**src/rtl/led_pattern_sequencer.sv**
```systemverilog
// Four-LED animation sequencer: button synchroniser/debouncer, step-rate prescaler,
// and a mode state machine cycling OFF -> BLINK -> CHASE -> BOUNCE.
module led_pattern_sequencer #(
    parameter int CLK_HZ          = 12000000,
    parameter int STEP_HZ         = 4,
    parameter int DEBOUNCE_CYCLES = 120000
) (
    input  logic       CLK,
    input  logic       RST,
    input  logic       BTN,
    input  logic       EN,
    output logic       LED0,
    output logic       LED1,
    output logic       LED2,
    output logic       LED3,
    output logic [1:0] MODE,
    output logic       STEP
);

    localparam int STEP_DIV = CLK_HZ / STEP_HZ;
    localparam int PRE_W    = $clog2(STEP_DIV);
    localparam int DB_W     = $clog2(DEBOUNCE_CYCLES + 1);

    localparam logic [PRE_W-1:0] PRE_LAST = PRE_W'(STEP_DIV - 1);
    localparam logic [DB_W-1:0]  DB_LAST  = DB_W'(DEBOUNCE_CYCLES - 1);

    localparam logic DIR_UP = 1'b0;
    localparam logic DIR_DN = 1'b1;

    typedef enum logic [1:0] {
        M_OFF    = 2'd0,
        M_BLINK  = 2'd1,
        M_CHASE  = 2'd2,
        M_BOUNCE = 2'd3
    } mode_t;

    logic            btn_p0;
    logic            btn_p1;
    logic            btn_acc;
    logic [DB_W-1:0] db_cnt;
    logic            press_p2;

    mode_t           mode_q;
    mode_t           mode_d;

    logic [PRE_W-1:0] pre_q;
    logic [PRE_W-1:0] pre_d;
    logic [3:0]       pat_q;
    logic [3:0]       pat_d;
    logic             dir_q;
    logic             dir_d;
    logic             step_q;
    logic             step_d;
    logic             tick;

    // Stage p0/p1: two-flop synchroniser; p2: debounce and press detection.
    // The counter runs only while the synced level disagrees with the accepted one,
    // so any bounce back to the accepted level restarts the hold time.
    always_ff @(posedge CLK or posedge RST) begin
        if (RST) begin
            btn_p0   <= 1'b0;
            btn_p1   <= 1'b0;
            btn_acc  <= 1'b0;
            db_cnt   <= '0;
            press_p2 <= 1'b0;
        end else begin
            btn_p0   <= BTN;
            btn_p1   <= btn_p0;
            press_p2 <= 1'b0;
            if (btn_p1 == btn_acc) begin
                db_cnt <= '0;
            end else if (db_cnt == DB_LAST) begin
                db_cnt   <= '0;
                btn_acc  <= btn_p1;
                press_p2 <= btn_p1;
            end else begin
                db_cnt <= db_cnt + DB_W'(1);
            end
        end
    end

    // Mode state register.
    always_ff @(posedge CLK or posedge RST) begin
        if (RST) begin
            mode_q <= M_OFF;
        end else begin
            mode_q <= mode_d;
        end
    end

    // Mode next-state: one advance per accepted press.
    always_comb begin
        mode_d = mode_q;
        if (press_p2) begin
            case (mode_q)
                M_OFF:    mode_d = M_BLINK;
                M_BLINK:  mode_d = M_CHASE;
                M_CHASE:  mode_d = M_BOUNCE;
                default:  mode_d = M_OFF;
            endcase
        end
    end

    assign tick = EN && (pre_q == PRE_LAST);

    // Pattern/prescaler next values. A press takes priority and swallows a coincident tick.
    always_comb begin
        pre_d  = pre_q;
        pat_d  = pat_q;
        dir_d  = dir_q;
        step_d = 1'b0;
        if (press_p2) begin
            pre_d = '0;
            dir_d = DIR_UP;
            case (mode_d)
                M_CHASE, M_BOUNCE: pat_d = 4'b0001;
                default:           pat_d = 4'b0000;
            endcase
        end else if (EN) begin
            pre_d = tick ? '0 : pre_q + PRE_W'(1);
            if (tick) begin
                case (mode_q)
                    M_BLINK: begin
                        pat_d  = ~pat_q;
                        step_d = 1'b1;
                    end
                    M_CHASE: begin
                        pat_d  = {pat_q[2:0], pat_q[3]};
                        step_d = 1'b1;
                    end
                    M_BOUNCE: begin
                        step_d = 1'b1;
                        if (dir_q == DIR_UP) begin
                            pat_d = {pat_q[2:0], 1'b0};
                            if (pat_q == 4'b0100) dir_d = DIR_DN;
                        end else begin
                            pat_d = {1'b0, pat_q[3:1]};
                            if (pat_q == 4'b0010) dir_d = DIR_UP;
                        end
                    end
                    default: ;
                endcase
            end
        end
    end

    // Output stage: registered pattern, direction, prescaler and step pulse.
    always_ff @(posedge CLK or posedge RST) begin
        if (RST) begin
            pre_q  <= '0;
            pat_q  <= 4'b0000;
            dir_q  <= DIR_UP;
            step_q <= 1'b0;
        end else begin
            pre_q  <= pre_d;
            pat_q  <= pat_d;
            dir_q  <= dir_d;
            step_q <= step_d;
        end
    end

    assign {LED3, LED2, LED1, LED0} = pat_q;
    assign MODE = mode_q;
    assign STEP = step_q;

endmodule
```
**config.mk**
```make
export PLATFORM = asap7
export DESIGN_NAME = led_pattern_sequencer
export DESIGN_NICKNAME = d
export VERILOG_FILES = /design/src/rtl/led_pattern_sequencer.sv
export SDC_FILE = /design/constraint.sdc
export NUM_CORES = 1
export LEC_CHECK = 0
export BUFFER_PORTS_ARGS = -buffer_cell BUFx4_ASAP7_75t_R
export CAP_MARGIN = 10
export CORE_UTILIZATION = 29
export CORNER = TC
export CTS_BUF_LIST = BUFx16f_ASAP7_75t_R
export CTS_CLUSTER_DIAMETER = 15
export CTS_CLUSTER_SIZE = 20
export DETAILED_ROUTE_END_ITERATION = 10
export PLACE_DENSITY = 0.58
export SYNTH_ARGS = -nofsm -noshare
export SYNTH_HDL_FRONTEND = slang
export SYNTH_SLANG_ARGS = --single-unit
```
**constraint.sdc**
```tcl
# times in ps, capacitances in fF
create_clock -name CLK -period 480 [get_ports CLK]
set_input_delay 96 -clock CLK [delete_from_list [all_inputs] [get_ports CLK]]
set_output_delay 96 -clock CLK [all_outputs]
set_load 5 [all_outputs]
```
**asap7_excerpts/config.mk**
```make
# Excerpt of asap7/config.mk
# A value set with ?= is a default, which the design's own settings replace.
export DONT_USE_CELLS          = *x1p*_ASAP7* *xp*_ASAP7*
export DONT_USE_CELLS          += SDF* ICG*
export MIN_ROUTING_LAYER       ?= M2
export MIN_CLK_ROUTING_LAYER   ?= M4
export MAX_ROUTING_LAYER       ?= M7
```
**asap7_excerpts/tech.lef**
```lef
# Excerpt of asap7/lef/asap7_tech_1x_201209.lef
LAYER M2
  TYPE ROUTING ;
  DIRECTION HORIZONTAL ;
  WIDTH 0.018 ;
  PITCH 0.045 0.036 ;
END M2
LAYER M3
  TYPE ROUTING ;
  DIRECTION VERTICAL ;
  PITCH 0.036 ;
  WIDTH 0.018 ;
END M3
LAYER M4
  TYPE ROUTING ;
  DIRECTION HORIZONTAL ;
  PITCH 0.048 ;
  WIDTH 0.024 ;
END M4
LAYER M5
  TYPE ROUTING ;
  DIRECTION VERTICAL ;
  PITCH 0.048 ;
  WIDTH 0.024 ;
END M5
LAYER M6
  TYPE ROUTING ;
  DIRECTION HORIZONTAL ;
  PITCH 0.064 ;
  WIDTH 0.032 ;
END M6
LAYER M7
  TYPE ROUTING ;
  DIRECTION VERTICAL ;
  PITCH 0.064 ;
  WIDTH 0.032 ;
  TYPE ROUTING ;
  DIRECTION VERTICAL ;
END M7
# Excerpt of asap7/lef/asap7sc7p5t_28_R_1x_220121a.lef
SITE asap7sc7p5t
  CLASS CORE ;
  SIZE 0.054 BY 0.270 ;
END asap7sc7p5t
```
**asap7_excerpts/setRC.tcl**
```tcl
# Excerpt of asap7/setRC.tcl
# kohm/um and fF/um, for estimates until the routed wires are extracted.
set_layer_rc -layer M2 -resistance 4.62311E-02 -capacitance 1.84542E-01
set_layer_rc -layer M3 -resistance 3.63251E-02 -capacitance 1.53955E-01
set_layer_rc -layer M4 -resistance 2.03083E-02 -capacitance 1.89434E-01
set_layer_rc -layer M5 -resistance 1.93005E-02 -capacitance 1.71593E-01
set_layer_rc -layer M6 -resistance 1.18619E-02 -capacitance 1.76146E-01
set_layer_rc -layer M7 -resistance 1.25311E-02 -capacitance 1.47030E-01
set_wire_rc -signal -resistance 3.23151E-02 -capacitance 1.73323E-01
set_wire_rc -clock -resistance 5.13971E-02 -capacitance 1.44549E-01
```
**asap7_excerpts/cells.lib**
```liberty
/* Excerpt of the cell library that the flow read, with its values unchanged. It holds, for a
   selection of cell families, the type with the most total area after synthesis of run 1. It also
   covers part of the worst setup path after synthesis of run 1. Delay tables are given for some
   arcs of that path, cut to the rows and columns near its slews and loads. Of an arc's conditions,
   only those that set its delay on the path are kept. All files have the units and conditions of
   the first. Other cells, attributes and tables are omitted. */
/* asap7/lib/NLDM/asap7sc7p5t_INVBUF_RVT_TT_nldm_220122.lib.gz */
library (asap7sc7p5t_INVBUF_RVT_TT_nldm_211120) {
  delay_model : table_lookup;
  capacitive_load_unit (1,ff);
  leakage_power_unit : "1pW";
  time_unit : "1ps";
  voltage_unit : "1V";
  input_threshold_pct_fall : 50;
  input_threshold_pct_rise : 50;
  nom_temperature : 25;
  nom_voltage : 0.7;
  output_threshold_pct_fall : 50;
  output_threshold_pct_rise : 50;
  slew_lower_threshold_pct_fall : 10;
  slew_lower_threshold_pct_rise : 10;
  slew_upper_threshold_pct_fall : 90;
  slew_upper_threshold_pct_rise : 90;
  operating_conditions (PVT_0P7V_25C) {
    process : 1;
    temperature : 25;
    voltage : 0.7;
  }
  lu_table_template (delay_template_7x7_x1) {
    variable_1 : input_net_transition;
    variable_2 : total_output_net_capacitance;
  }
  cell (BUFx3_ASAP7_75t_R) {
    area : 0.08748;
    pin (Y) {
      direction : output;
      function : "A";
      timing () {
        related_pin : "A";
        timing_sense : positive_unate;
        timing_type : combinational;
        cell_rise (delay_template_7x7_x1) {
          index_1 ("5, 10");
          index_2 ("2.88, 5.76");
          values ( \
            "17.743, 21.9643", \
            "19.5031, 23.7218" \
          );
        }
      }
    }
    pin (A) {
      direction : input;
      capacitance : 0.62959;
    }
  }
  cell (INVx1_ASAP7_75t_R) {
    area : 0.04374;
    pin (Y) {
      direction : output;
      function : "!A";
      timing () {
        related_pin : "A";
        timing_sense : negative_unate;
        timing_type : combinational;
        cell_fall (delay_template_7x7_x1) {
          index_1 ("5, 10, 20");
          index_2 ("2.88, 5.76");
          values ( \
            "13.0781, 22.4237", \
            "14.8368, 24.1492", \
            "18.4017, 27.697" \
          );
        }
      }
    }
    pin (A) {
      direction : input;
      capacitance : 0.619928;
    }
  }
}
/* asap7/lib/NLDM/asap7sc7p5t_OA_RVT_TT_nldm_211120.lib.gz */
library (asap7sc7p5t_OA_RVT_TT_nldm_211120) {
  lu_table_template (delay_template_7x7_x1) {
    variable_1 : input_net_transition;
    variable_2 : total_output_net_capacitance;
  }
  cell (OA211x2_ASAP7_75t_R) {
    area : 0.11664;
    pin (Y) {
      direction : output;
      function : "(A1 * B * C) + (A2 * B * C)";
      timing () {
        related_pin : "B";
        timing_sense : positive_unate;
        timing_type : combinational;
        when : "(A1 * A2 * C)";
        cell_fall (delay_template_7x7_x1) {
          index_1 ("5, 10");
          index_2 ("1.44, 2.88");
          values ( \
            "35.09, 39.0991", \
            "36.8354, 40.8781" \
          );
        }
      }
    }
    pin (A1) {
      direction : input;
      capacitance : 0.488092;
    }
    pin (A2) {
      direction : input;
      capacitance : 0.516908;
    }
    pin (B) {
      direction : input;
      capacitance : 0.393812;
    }
    pin (C) {
      direction : input;
      capacitance : 0.404454;
    }
  }
}
/* asap7/lib/NLDM/asap7sc7p5t_SEQ_RVT_TT_nldm_220123.lib */
library (asap7sc7p5t_SEQ_RVT_TT_nldm_220123) {
  cell (DFFASRHQNx1_ASAP7_75t_R) {
    area : 0.37908;
    leakage_power () {
      value : 288.555;
    }
    pin (QN) {
      direction : output;
      function : "IQN";
    }
    pin (CLK) {
      direction : input;
      capacitance : 0.462899;
    }
    pin (D) {
      direction : input;
      capacitance : 0.561679;
    }
    pin (RESETN) {
      direction : input;
      capacitance : 0.73979;
    }
    pin (SETN) {
      direction : input;
      capacitance : 1.07945;
    }
    ff (IQN,IQNN) {
      clear : "!SETN";
      clocked_on : "CLK";
      next_state : "!D";
      preset : "!RESETN";
    }
  }
}
/* asap7/lib/NLDM/asap7sc7p5t_SIMPLE_RVT_TT_nldm_211120.lib.gz */
library (asap7sc7p5t_SIMPLE_RVT_TT_nldm_211120) {
  lu_table_template (delay_template_7x7_x1) {
    variable_1 : input_net_transition;
    variable_2 : total_output_net_capacitance;
  }
  cell (AND3x1_ASAP7_75t_R) {
    area : 0.08748;
    leakage_power () {
      value : 100.76;
    }
    pin (Y) {
      direction : output;
      function : "(A * B * C)";
    }
    pin (A) {
      direction : input;
      capacitance : 0.589755;
    }
    pin (B) {
      direction : input;
      capacitance : 0.553015;
    }
    pin (C) {
      direction : input;
      capacitance : 0.55229;
    }
  }
  cell (NAND2x1_ASAP7_75t_R) {
    area : 0.08748;
    leakage_power () {
      value : 91.2355;
    }
    pin (Y) {
      direction : output;
      function : "(!A) + (!B)";
    }
    pin (A) {
      direction : input;
      capacitance : 0.990183;
    }
    pin (B) {
      direction : input;
      capacitance : 0.990331;
    }
  }
  cell (OR5x1_ASAP7_75t_R) {
    area : 0.11664;
    pin (Y) {
      direction : output;
      function : "(A) + (B) + (C) + (D) + (E)";
      timing () {
        related_pin : "B";
        timing_sense : positive_unate;
        timing_type : combinational;
        cell_fall (delay_template_7x7_x1) {
          index_1 ("20, 40, 80");
          index_2 ("0.72, 1.44, 2.88, 5.76");
          values ( \
            "43.4673, 48.015, 55.2629, 67.1346", \
            "47.8563, 52.3407, 59.5825, 71.4489", \
            "55.5851, 60.2643, 67.7799, 79.8665" \
          );
        }
      }
    }
    pin (A) {
      direction : input;
      capacitance : 0.516661;
    }
    pin (B) {
      direction : input;
      capacitance : 0.469667;
    }
    pin (C) {
      direction : input;
      capacitance : 0.468006;
    }
    pin (D) {
      direction : input;
      capacitance : 0.468636;
    }
    pin (E) {
      direction : input;
      capacitance : 0.505944;
    }
  }
}
```
# The excerpt's cells in the synthesized netlist of run 1
# synth_cell_usage
cell_type,count,total_area_um2
DFFASRHQNx1,51,19.333
AND3x1,30,2.624
NAND2x1,23,2.012
INVx1,21,0.919
OA211x2,7,0.816
OR5x1,6,0.700
BUFx3,3,0.262
other types (22),124,13.166
total,265,39.833

# Cell delays on the worst setup path before layout of run 1
# No wires, ideal clock.
# synth_path_start
path_kind,in2reg
port_arrival_ps,96.0
# synth_arcs
cell_type,pins,edge_in_out,input_slew_ps,load_cap_fF,cell_delay_ps
BUFx3,A to Y,rise to rise,0.0,4.93,19.0
INVx1,A to Y,rise to fall,18.6,4.42,22.9
OR5x1,B to Y,fall to fall,32.4,2.70,57.1
OR3x2,C to Y,fall to fall,30.4,3.25,45.2
OR3x1,A to Y,fall to fall,20.9,0.39,28.2
OA211x2,B to Y,fall to fall,9.8,0.56,34.3
# synth_path_end
t_arrival_ps,302.7
required_ps,471.5
path_slack_ps,168.8

==> results_dict.tcl, run 1 <==
set metrics [dict create \
    max_cap_viol_count 0 \
    rsz0062_at_grt "no" \
    place_ws_ps 153 \
    cp_max_fo 5 \
    crit_start "pre_q[19]" \
    fin_nets 328 \
    drc 0 \
    status "finished clean" \
    rr_startpoint "pre_q[19]" \
    crit_type "flip-flop to flip-flop" \
    die_h_um 13.7 \
    syn_avg_cell_area_um2 0.150 \
    tritoncts "done" \
    htree_levels 2 \
    vias 2608 \
    fin_crit_sh_pct 66.5 \
    grt_max_degree 52 \
    place.gp.congestion 0.531 \
    final_cell_mix "51 x DFFASRHQNx1, 51 x TIEHIx1, 30 x AND3x1" \
    m3_length_um 330 \
    rows 43 \
    syn_area_um2 39.8 \
    synth.distinct_cells 29 \
    post_cts_resized 0 \
    vias_per_cell 6.35 \
    cp-end-kind "flip-flop" \
    wl_um 656 \
    synth_area_leader_cell "DFFASRHQNx1" \
    power.density_nw_per_um2 5540 \
    slew_violations 0 \
    hold_ws_ps 46.4 \
    core_um2 135 \
    required_ps 516 \
    die_x_um 13.7 \
    initial_utilization_pct 29.4 \
    hold_viol_final 0 \
    holdBufCountCts 0 \
    drive_gt1_share_pct 23.4 \
    synth_cells 265 \
    clkSlewWorstSetupHoldPaths_ps 12 \
    cts_sinks 51 \
    ys_seq_area_share_pct 48.5 \
    worst_ir_drop_vdd_mv 2.00 \
    drt_iter0_markers 51 \
    min_path_type "flip-flop to flip-flop" \
    wl_m4_um 42 \
    setup_viol 0 \
    power.leakage_nw 33.1 \
    fmax_ghz 3.13 \
    grt_pass1_vias 2327 \
    port_buffers 10 \
    ios 11 \
    final_cells 411 \
    cts_buffer_depth 2 \
    clk_latency_ps 42 \
    startpoint_type "flip-flop" \
    yosys_warnings 1 \
    hold_start "btn_p0" \
    tightest_slew_ps 217 \
    dp_cells 403 \
    grt_pass1_wl_um 1100 \
    total_power_mw 0.259 \
    period_needed_ps 319 \
    die-area_um2 188 \
    synth-seq-cells 51 \
    hpwl_um 459 \
    tns_ps 0 \
    drt_pre_antenna_iters 2 \
    cts_buffers 5 \
    root_buffer "BUFx16f" \
    area_growth_pct 17.2 \
    ant_nets 0 \
    post-cts-setup-buffers 0 \
    fin_skew_ps 2.49 \
    slew_headroom_pct 32.1 \
    wl_per_cell_um 1.60 \
    synth_top_area_share_pct 48.5 \
    wl_m2_um 272 \
    grt_use_total_pct 4.39 \
    synthTopCellsByArea "DFFASRHQNx1 49%, AND3x1 6.6%, NAND2x1 5.1%, OR3x1 5.1%, XOR2x2 4.4%" \
    fin_ws_ps 161 \
    antenna_cells 0 \
    cp.arrival_ps 356 \
    grt-ovfl-total 0 \
]
layout make-up:
cell class | instances | area [um2]
Clock buffer | 5 | 1.60
Clock inverter | 3 | 0.146
Fill cell | 619 | 88.7
Inverter | 21 | 0.933
Multi-Input combinational cell | 183 | 18.8
Sequential cell | 51 | 19.3
Tap cell | 86 | 2.51
Tie cell | 51 | 2.23
Timing Repair Buffer | 11 | 1.11
power by group:
| part | switching, mW | internal [mW] |
|---|---|---|
| Combinational | 0.0160 | 0.0206 |
| Clock | 0.0460 | 0.0733 |
| Sequential | 0.0117 | 0.0908 |
critical path: stages, from the launching register on:
cell         delay (ps)
DFFASRHQNx1          75
OR5x1                65
OR5x1                61
OR3x2                47
OR3x1                30
OA211x2              35
cell usage after synthesis:
master and n:
OA31x2 3, OR3x1 23, NAND2x1 23, OA21x2 9, OR3x2 1, INVx1 21
NOR2x1 6, OAI21x1 12, AND4x2 1, OR2x2 8, BUFx2 6, NOR3x1 1
OR2x4 1, XOR2x2 11, TIEHIx1 1, OA211x2 7, DFFASRHQNx1 51, AND5x1 3
AND3x1 30, AND4x1 5, AOI21x1 2, AO21x1 4, OR5x1 6, OR5x2 1
OR4x1 10, XNOR2x2 1, BUFx3 3, AND2x2 14, AO211x2 1
worst paths after layout:
| kind | end | slack, ps | depth (start not counted) |
|---|---|---|---|
| worst max-delay path | pat_q[3] | 161 | 5 |
| worst min-delay path | btn_p1 | 46 | 1 |
| worst max register to register | pat_q[3] | 161 | 5 |
| worst min register to register | btn_p1 | 46 | 1 |
| max in group asynchronous | pat_q[1] | 325 | 2 |
| min in group asynchronous | pre_q[11] | 113 | 2 |
flip-flops by register name (all words and copies together), names as in the netlist:
name,cells
db_cnt,17
pat_q,4
btn_acc,1
btn_p0,1
press_p2,1
STEP,1
dir_q,1
btn_p1,1
MODE,2
pre_q,22
cell families (layout without fill, tap and decap cells):
group	Yosys count	count (layout)	share of synthesized area [%]
AO/OA/AOI/OAI	38	38	11.6
other	1	51	0.110
flip-flops	51	51	48.5
AND/OR/NAND/NOR	133	133	30.9
XOR/XNOR	12	12	4.83
buffers and inverters	30	40	4.06
metrics by stage:
stage | util (%) | cell area (um2)
2_1_floorplan | - | 42.0
3_3_place_gp | 33.2 | 45.0
3_5_place_dp | 33.2 | 45.0
4_1_cts | 34.5 | 46.7
5_1_grt | 34.5 | 46.7
6_report | 34.5 | 46.7
per-layer routing:
metal / vias up / GRT usage (%) / part of all wire (%)
M1: 996 / - / -
M2: 1502 / 10.0 / 41
M3: 96 / 8.61 / 50
M4: 14 / 1.54 / 6.4
M5: 0 / 1.24 / 1.7
M6: 0 / 0 / 0
M7: - / 0 / 0
No activity file was read; power rests on OpenSTA's default activity.
==> inputs of run 2 (changes only) <==
--- a/config.mk
+++ b/config.mk
@@ -13,7 +13,7 @@
 export CTS_CLUSTER_DIAMETER = 15
 export CTS_CLUSTER_SIZE = 20
 export DETAILED_ROUTE_END_ITERATION = 10
-export PLACE_DENSITY = 0.58
+export PLACE_DENSITY = 0.59
 export SYNTH_ARGS = -nofsm -noshare
 export SYNTH_HDL_FRONTEND = slang
 export SYNTH_SLANG_ARGS = --single-unit
==> constraint.sdc (replaced) <==
# times in ps, capacitances in fF
create_clock -name CLK -period 290 [get_ports CLK]
set_input_delay 58 -clock CLK [delete_from_list [all_inputs] [get_ports CLK]]
set_output_delay 58 -clock CLK [all_outputs]
set_load 5 [all_outputs]
==> run 2 against run 1 <==
Compared with the run above:
- cell area grew 8.6%
- largest cell class unchanged
- sequential power is 59% higher
- first-iteration DRC count is 2.0% higher
- flip-flop and latch count is the same
- clock-buffer cell count is the same
- wire length rose by 7.5%
- critical path depth unchanged
- core utilization rose by 3.0 points
- clock skew increased by 0.49 ps
- sequential share of layout area shrank 3.3 points
==> results_dict.tcl, run 2 (same netlist as run 1, synthesis figures left out) <==
set metrics [dict create \
    cp.arrival_ps 308 \
    place.gp.congestion 0.495 \
    clk_latency_ps 42 \
    area_growth_pct 27.3 \
    antenna_cells 0 \
    vias 2796 \
    final_cells 453 \
    r2r_slack_ps 6 \
    cts_sinks 51 \
    reg.largest.list "pre_q (22), db_cnt (17), pat_q (4)" \
    power.density_nw_per_um2 8870 \
    drt_iter0_markers 52 \
    drive_gt1_share_pct 32.4 \
    hold_start "BTN" \
    hpwl_um 517 \
    cts_buffers 5 \
    cts_buffer_depth 2 \
    grt-ovfl-total 0 \
    final_cell_mix "51 x DFFASRHQNx1, 51 x TIEHIx1, 39 x BUFx3" \
    die_h_um 13.7 \
    grt_max_degree 52 \
    slew_headroom_pct 71.0 \
    fin_skew_ps 2.98 \
    initial_utilization_pct 29.4 \
    drc 0 \
    htree_levels 2 \
    core_um2 135 \
    ios 11 \
    grt_use_total_pct 4.69 \
    wl_um 705 \
    hold_viol_final 0 \
    dp_cells 444 \
    period_needed_ps 284 \
    ant_nets 0 \
    drt_pre_antenna_iters 3 \
    required_ps 314 \
    slew_violations 0 \
    rsz0062_at_grt "yes" \
    power.leakage_nw 42.0 \
    min_path_cells 1 \
    cp-end-kind "flip-flop" \
    port_buffers 10 \
    hold_ws_ps 24.8 \
    worst_ir_drop_vdd_mv 3.23 \
    tightest_slew_ps 92.9 \
    status "finished clean" \
    rows 43 \
    max_cap_viol_count 0 \
    grt_pass1_wl_um 1180 \
    whs_endpoint "btn_p0" \
    min_path_type "input pin to flip-flop" \
    fin_nets 370 \
    die_x_um 13.7 \
    largest_reg_flops 22 \
    vias_per_cell 6.17 \
    setup_viol 0 \
    tritoncts "done" \
    holdBufCountCts 0 \
    r2r-end "db_cnt[16]" \
    cp_max_fo 5 \
    top_register "pre_q" \
    startpoint_type "flip-flop" \
    wl_per_cell_um 1.56 \
    fmax_ghz 3.52 \
    root_buffer "BUFx16f" \
    clkSlewWorstSetupHoldPaths_ps 12 \
    crit_type "flip-flop to flip-flop" \
    grt_pass1_vias 2579 \
    reg2regPathDepth 5 \
    rr_startpoint "db_cnt[4]" \
    fin_crit_sh_pct 98.0 \
    die-area_um2 188 \
]
## run 2: cell count changes in the layout (fill, tap and decap cells not counted)
| cell | previous run | this run |
|---|---|---|
| BUFx3 | 1 | 39 |
| BUFx6f | 0 | 4 |
| AND2x2 | 14 | 13 |
| AND2x4 | 0 | 1 |
| INVx1 | 22 | 21 |
| INVx5 | 0 | 1 |
## run 2: per-stage QoR
step	TNS [ps]	setup WS (ps)	total power [mW]	cell area (um2)	util, %
final	0	5.84	0.450	50.7	37.5
after global routing	-0.791	-0.791	0.465	50.7	37.5
after CTS	0	1.24	0.452	50.6	37.3
after detailed placement	-0.782	-0.782	0.248	48.8	36.0
after global placement	0	1.84	0.247	48.8	36.0
after floorplan	-9.36	-5.47	0.227	42.0	-
## run 2: cell type report
cell class	instances	area (um2)
multi-input cells	183	18.9
repair buffers	53	5.02
flip-flops and latches	51	19.3
clock buffers	5	1.60
fillers	669	84.7
well taps	86	2.51
inverters	21	0.933
tie cells	51	2.23
clock inverters	3	0.204
## run 2: worst max-delay path by stage
stage	cells past startpoint	slack, ps	to	startpoint
2_1_floorplan	5	-5	pat_q[3]	pre_q[14]
3_5_place_dp	5	-0.8	db_cnt[16]	db_cnt[3]
5_1_grt	5	-0.8	pat_q[3]	pre_q[14]
4_1_cts	5	1	db_cnt[16]	db_cnt[4]
6_report	5	6	db_cnt[16]	db_cnt[4]
3_3_place_gp	5	2	db_cnt[16]	db_cnt[3]
## run 2: metal layers
metal	routed length, um	track usage (%)	part of all wire, %	up-vias
M2	311	11.1	44	1625
M7	0	0	0	-
M3	349	9.18	50	78
M4	30	1.31	4.3	13
M1	-	-	-	1080
M6	0	0	0	0
M5	14	1.30	2.0	0
## run 2: what timing repair did
action | in CTS | in global routing
resized for setup | 0 | 1
setup endpoints to repair | 2 | 3
setup buffers | 0 | 1
pin swaps | 1 | 4
## run 2: critical path, stage by stage (launching register included)
cell,delay (ps)
DFFASRHQNx1,60
OR5x1,64
OR3x1,44
OR4x1,43
XOR2x2,36
AND2x2,19
## run 2: power breakdown
group	internal, mW	switching [mW]
logic	0.0462	0.0360
registers	0.150	0.0133
clock network	0.123	0.0811
==> inputs of run 3 (changes only) <==
--- a/config.mk
+++ b/config.mk
@@ -7,13 +7,13 @@
 export LEC_CHECK = 0
 export BUFFER_PORTS_ARGS = -buffer_cell BUFx4_ASAP7_75t_R
 export CAP_MARGIN = 10
-export CORE_UTILIZATION = 29
+export CORE_UTILIZATION = 54
 export CORNER = TC
 export CTS_BUF_LIST = BUFx16f_ASAP7_75t_R
 export CTS_CLUSTER_DIAMETER = 15
 export CTS_CLUSTER_SIZE = 20
 export DETAILED_ROUTE_END_ITERATION = 10
-export PLACE_DENSITY = 0.59
+export PLACE_DENSITY = 0.88
 export SYNTH_ARGS = -nofsm -noshare
 export SYNTH_HDL_FRONTEND = slang
 export SYNTH_SLANG_ARGS = --single-unit
==> run 3 against run 2 <==
Compared with the run above:
- register-to-register slack got worse by 2 ps
- sequential power hardly changed
- first-iteration DRC count rose by 71%
- critical path depth did not move
- flip-flop and latch count unchanged
- via count down 0.50%
- clock skew fell by 0.13 ps
- largest power group unchanged
- non-clock buffer count is 1 lower
- wire length down 0.14%
- maximum frequency fell by 0.67%
- core utilization up 32 points
==> results_dict.tcl, run 3 (same netlist as run 1, synthesis figures left out) <==
set metrics [dict create \
    status "finished clean" \
    wl_um 704 \
    place.gp.congestion 0.575 \
    rr_startpoint "db_cnt[4]" \
    die_x_um 10.6 \
    final_cell_mix "51 x DFFASRHQNx1, 51 x TIEHIx1, 40 x BUFx3" \
    reg2regPathDepth 5 \
    power.density_nw_per_um2 9120 \
    r2r_slack_ps 4 \
    cp-end-kind "flip-flop" \
    total_power_mw 0.454 \
    cp_max_fo 6 \
    slew_violations 0 \
    required_ps 315 \
    highest_layer "M5" \
    die_h_um 10.6 \
    htree_levels 2 \
    initial_utilization_pct 55.8 \
    clk_latency_ps 41 \
    drt_iter0_markers 89 \
    crit_type "flip-flop to flip-flop" \
    grt_max_degree 31 \
    holdBufCountCts 0 \
    grt_pass1_wl_um 1200 \
    r2r-end "db_cnt[16]" \
    clkSlewWorstSetupHoldPaths_ps 13 \
    hold_start "BTN" \
    fin_crit_sh_pct 98.6 \
    rows 31 \
    hpwl_um 526 \
    wl_m2_um 252 \
    rsz0062_at_grt "yes" \
    min_path_cells 1 \
    placed_area_um2 47.5 \
    whs_endpoint "btn_p0" \
    grt_pass1_vias 2656 \
    grt_use_total_pct 8.14 \
    die-area_um2 112 \
    m3_length_um 393 \
    nFillCells 369 \
    port_buffers 10 \
    ios 11 \
    grt-ovfl-total 0 \
    cts_sinks 51 \
    reg.largest.list "pre_q (22), db_cnt (17), pat_q (4)" \
    vias_per_cell 6.50 \
    vias 2782 \
    drt_pre_antenna_iters 4 \
    wl_per_cell_um 1.64 \
    tightest_slew_ps 134 \
    power.leakage_nw 41.1 \
    final_util_pct 69.8 \
    slew_headroom_pct 58.2 \
    largest_reg_flops 22 \
    cp.arrival_ps 311 \
    antenna_cells 0 \
    setup_viol 0 \
    max_cap_viol_count 0 \
    drive_gt1_share_pct 32.2 \
    hold_viol_final 0 \
    startpoint_type "flip-flop" \
    worst_ir_drop_vdd_mv 4.05 \
    core_um2 71.4 \
    fmax_ghz 3.50 \
    ant_nets 0 \
    root_buffer "BUFx16f" \
    top_register "pre_q" \
    wl_m4_um 50 \
    fin_nets 369 \
    period_needed_ps 286 \
    tritoncts "done" \
    drc 0 \
    cts_buffers 5 \
    fin_skew_ps 2.84 \
    cts_buffer_depth 2 \
    area_growth_pct 25.1 \
    min_path_type "input pin to flip-flop" \
    final_cell_area_um2 49.8 \
]
## run 3: worst max-delay path, cell delays in order, from the launching register on
cell	delay, ps
DFFASRHQNx1	59
OR5x1	66
OR3x1	46
OR4x1	43
XOR2x2	36
AND2x2	19
## run 3: where the power goes
part | leakage, nW | internal (mW) | total [mW] | switching (mW)
Clock | 2.76 | 0.123 | 0.201 | 0.0781
Sequential | 7.51 | 0.150 | 0.163 | 0.0128
Combinational | 30.8 | 0.0504 | 0.0903 | 0.0399
## run 3: final cells by class
cell class	count	area [um2]	area share (%)
Multi-Input combinational cell	183	18.9	37.9
Sequential cell	51	19.3	38.8
Tie cell	51	2.23	4.48
Tap cell	62	1.81	3.63
Clock buffer	5	1.60	3.22
Timing Repair Buffer	52	4.81	9.66
Inverter	21	0.933	1.87
Clock inverter	3	0.204	0.410
## run 3: worst max-delay path by stage
stage | startpoint | to | slack (ps) | depth (start not counted)
4_1_cts | db_cnt[0] | db_cnt[14] | 0.5 | 5
3_5_place_dp | db_cnt[4] | db_cnt[16] | 1 | 5
5_1_grt | db_cnt[4] | db_cnt[12] | -4 | 6
2_1_floorplan | pre_q[14] | pat_q[3] | -5 | 5
3_3_place_gp | pre_q[6] | pre_q[12] | 4 | 5
6_report | db_cnt[4] | db_cnt[16] | 4 | 5
## run 3: repair_timing
item | in CTS | in global routing
gates cloned | 0 | 0
hold endpoints to repair | 0 | 0
resized for setup | 0 | 1
setup endpoints to repair | 1 | 10
setup buffers | 1 | 4
pin swaps | 3 | 2
## run 3: stage by stage
stage	setup slack, ps	instances	TNS [ps]	hold slack [ps]
5_1_grt	-4.31	428	-8.37	24.5
2_1_floorplan	-5.47	315	-9.36	46.6
4_1_cts	0.488	424	0	25.5
6_report	3.94	428	0	26.3
3_3_place_gp	4.49	415	0	47.7
3_5_place_dp	1.21	415	0	48.5
## run 3: routing by layer
layer | track usage [%] | vias to the layer above
M7 | 0 | -
M6 | 0 | 0
M5 | 1.40 | 0
M4 | 1.81 | 8
M3 | 18.8 | 128
M2 | 17.1 | 1568
M1 | - | 1078
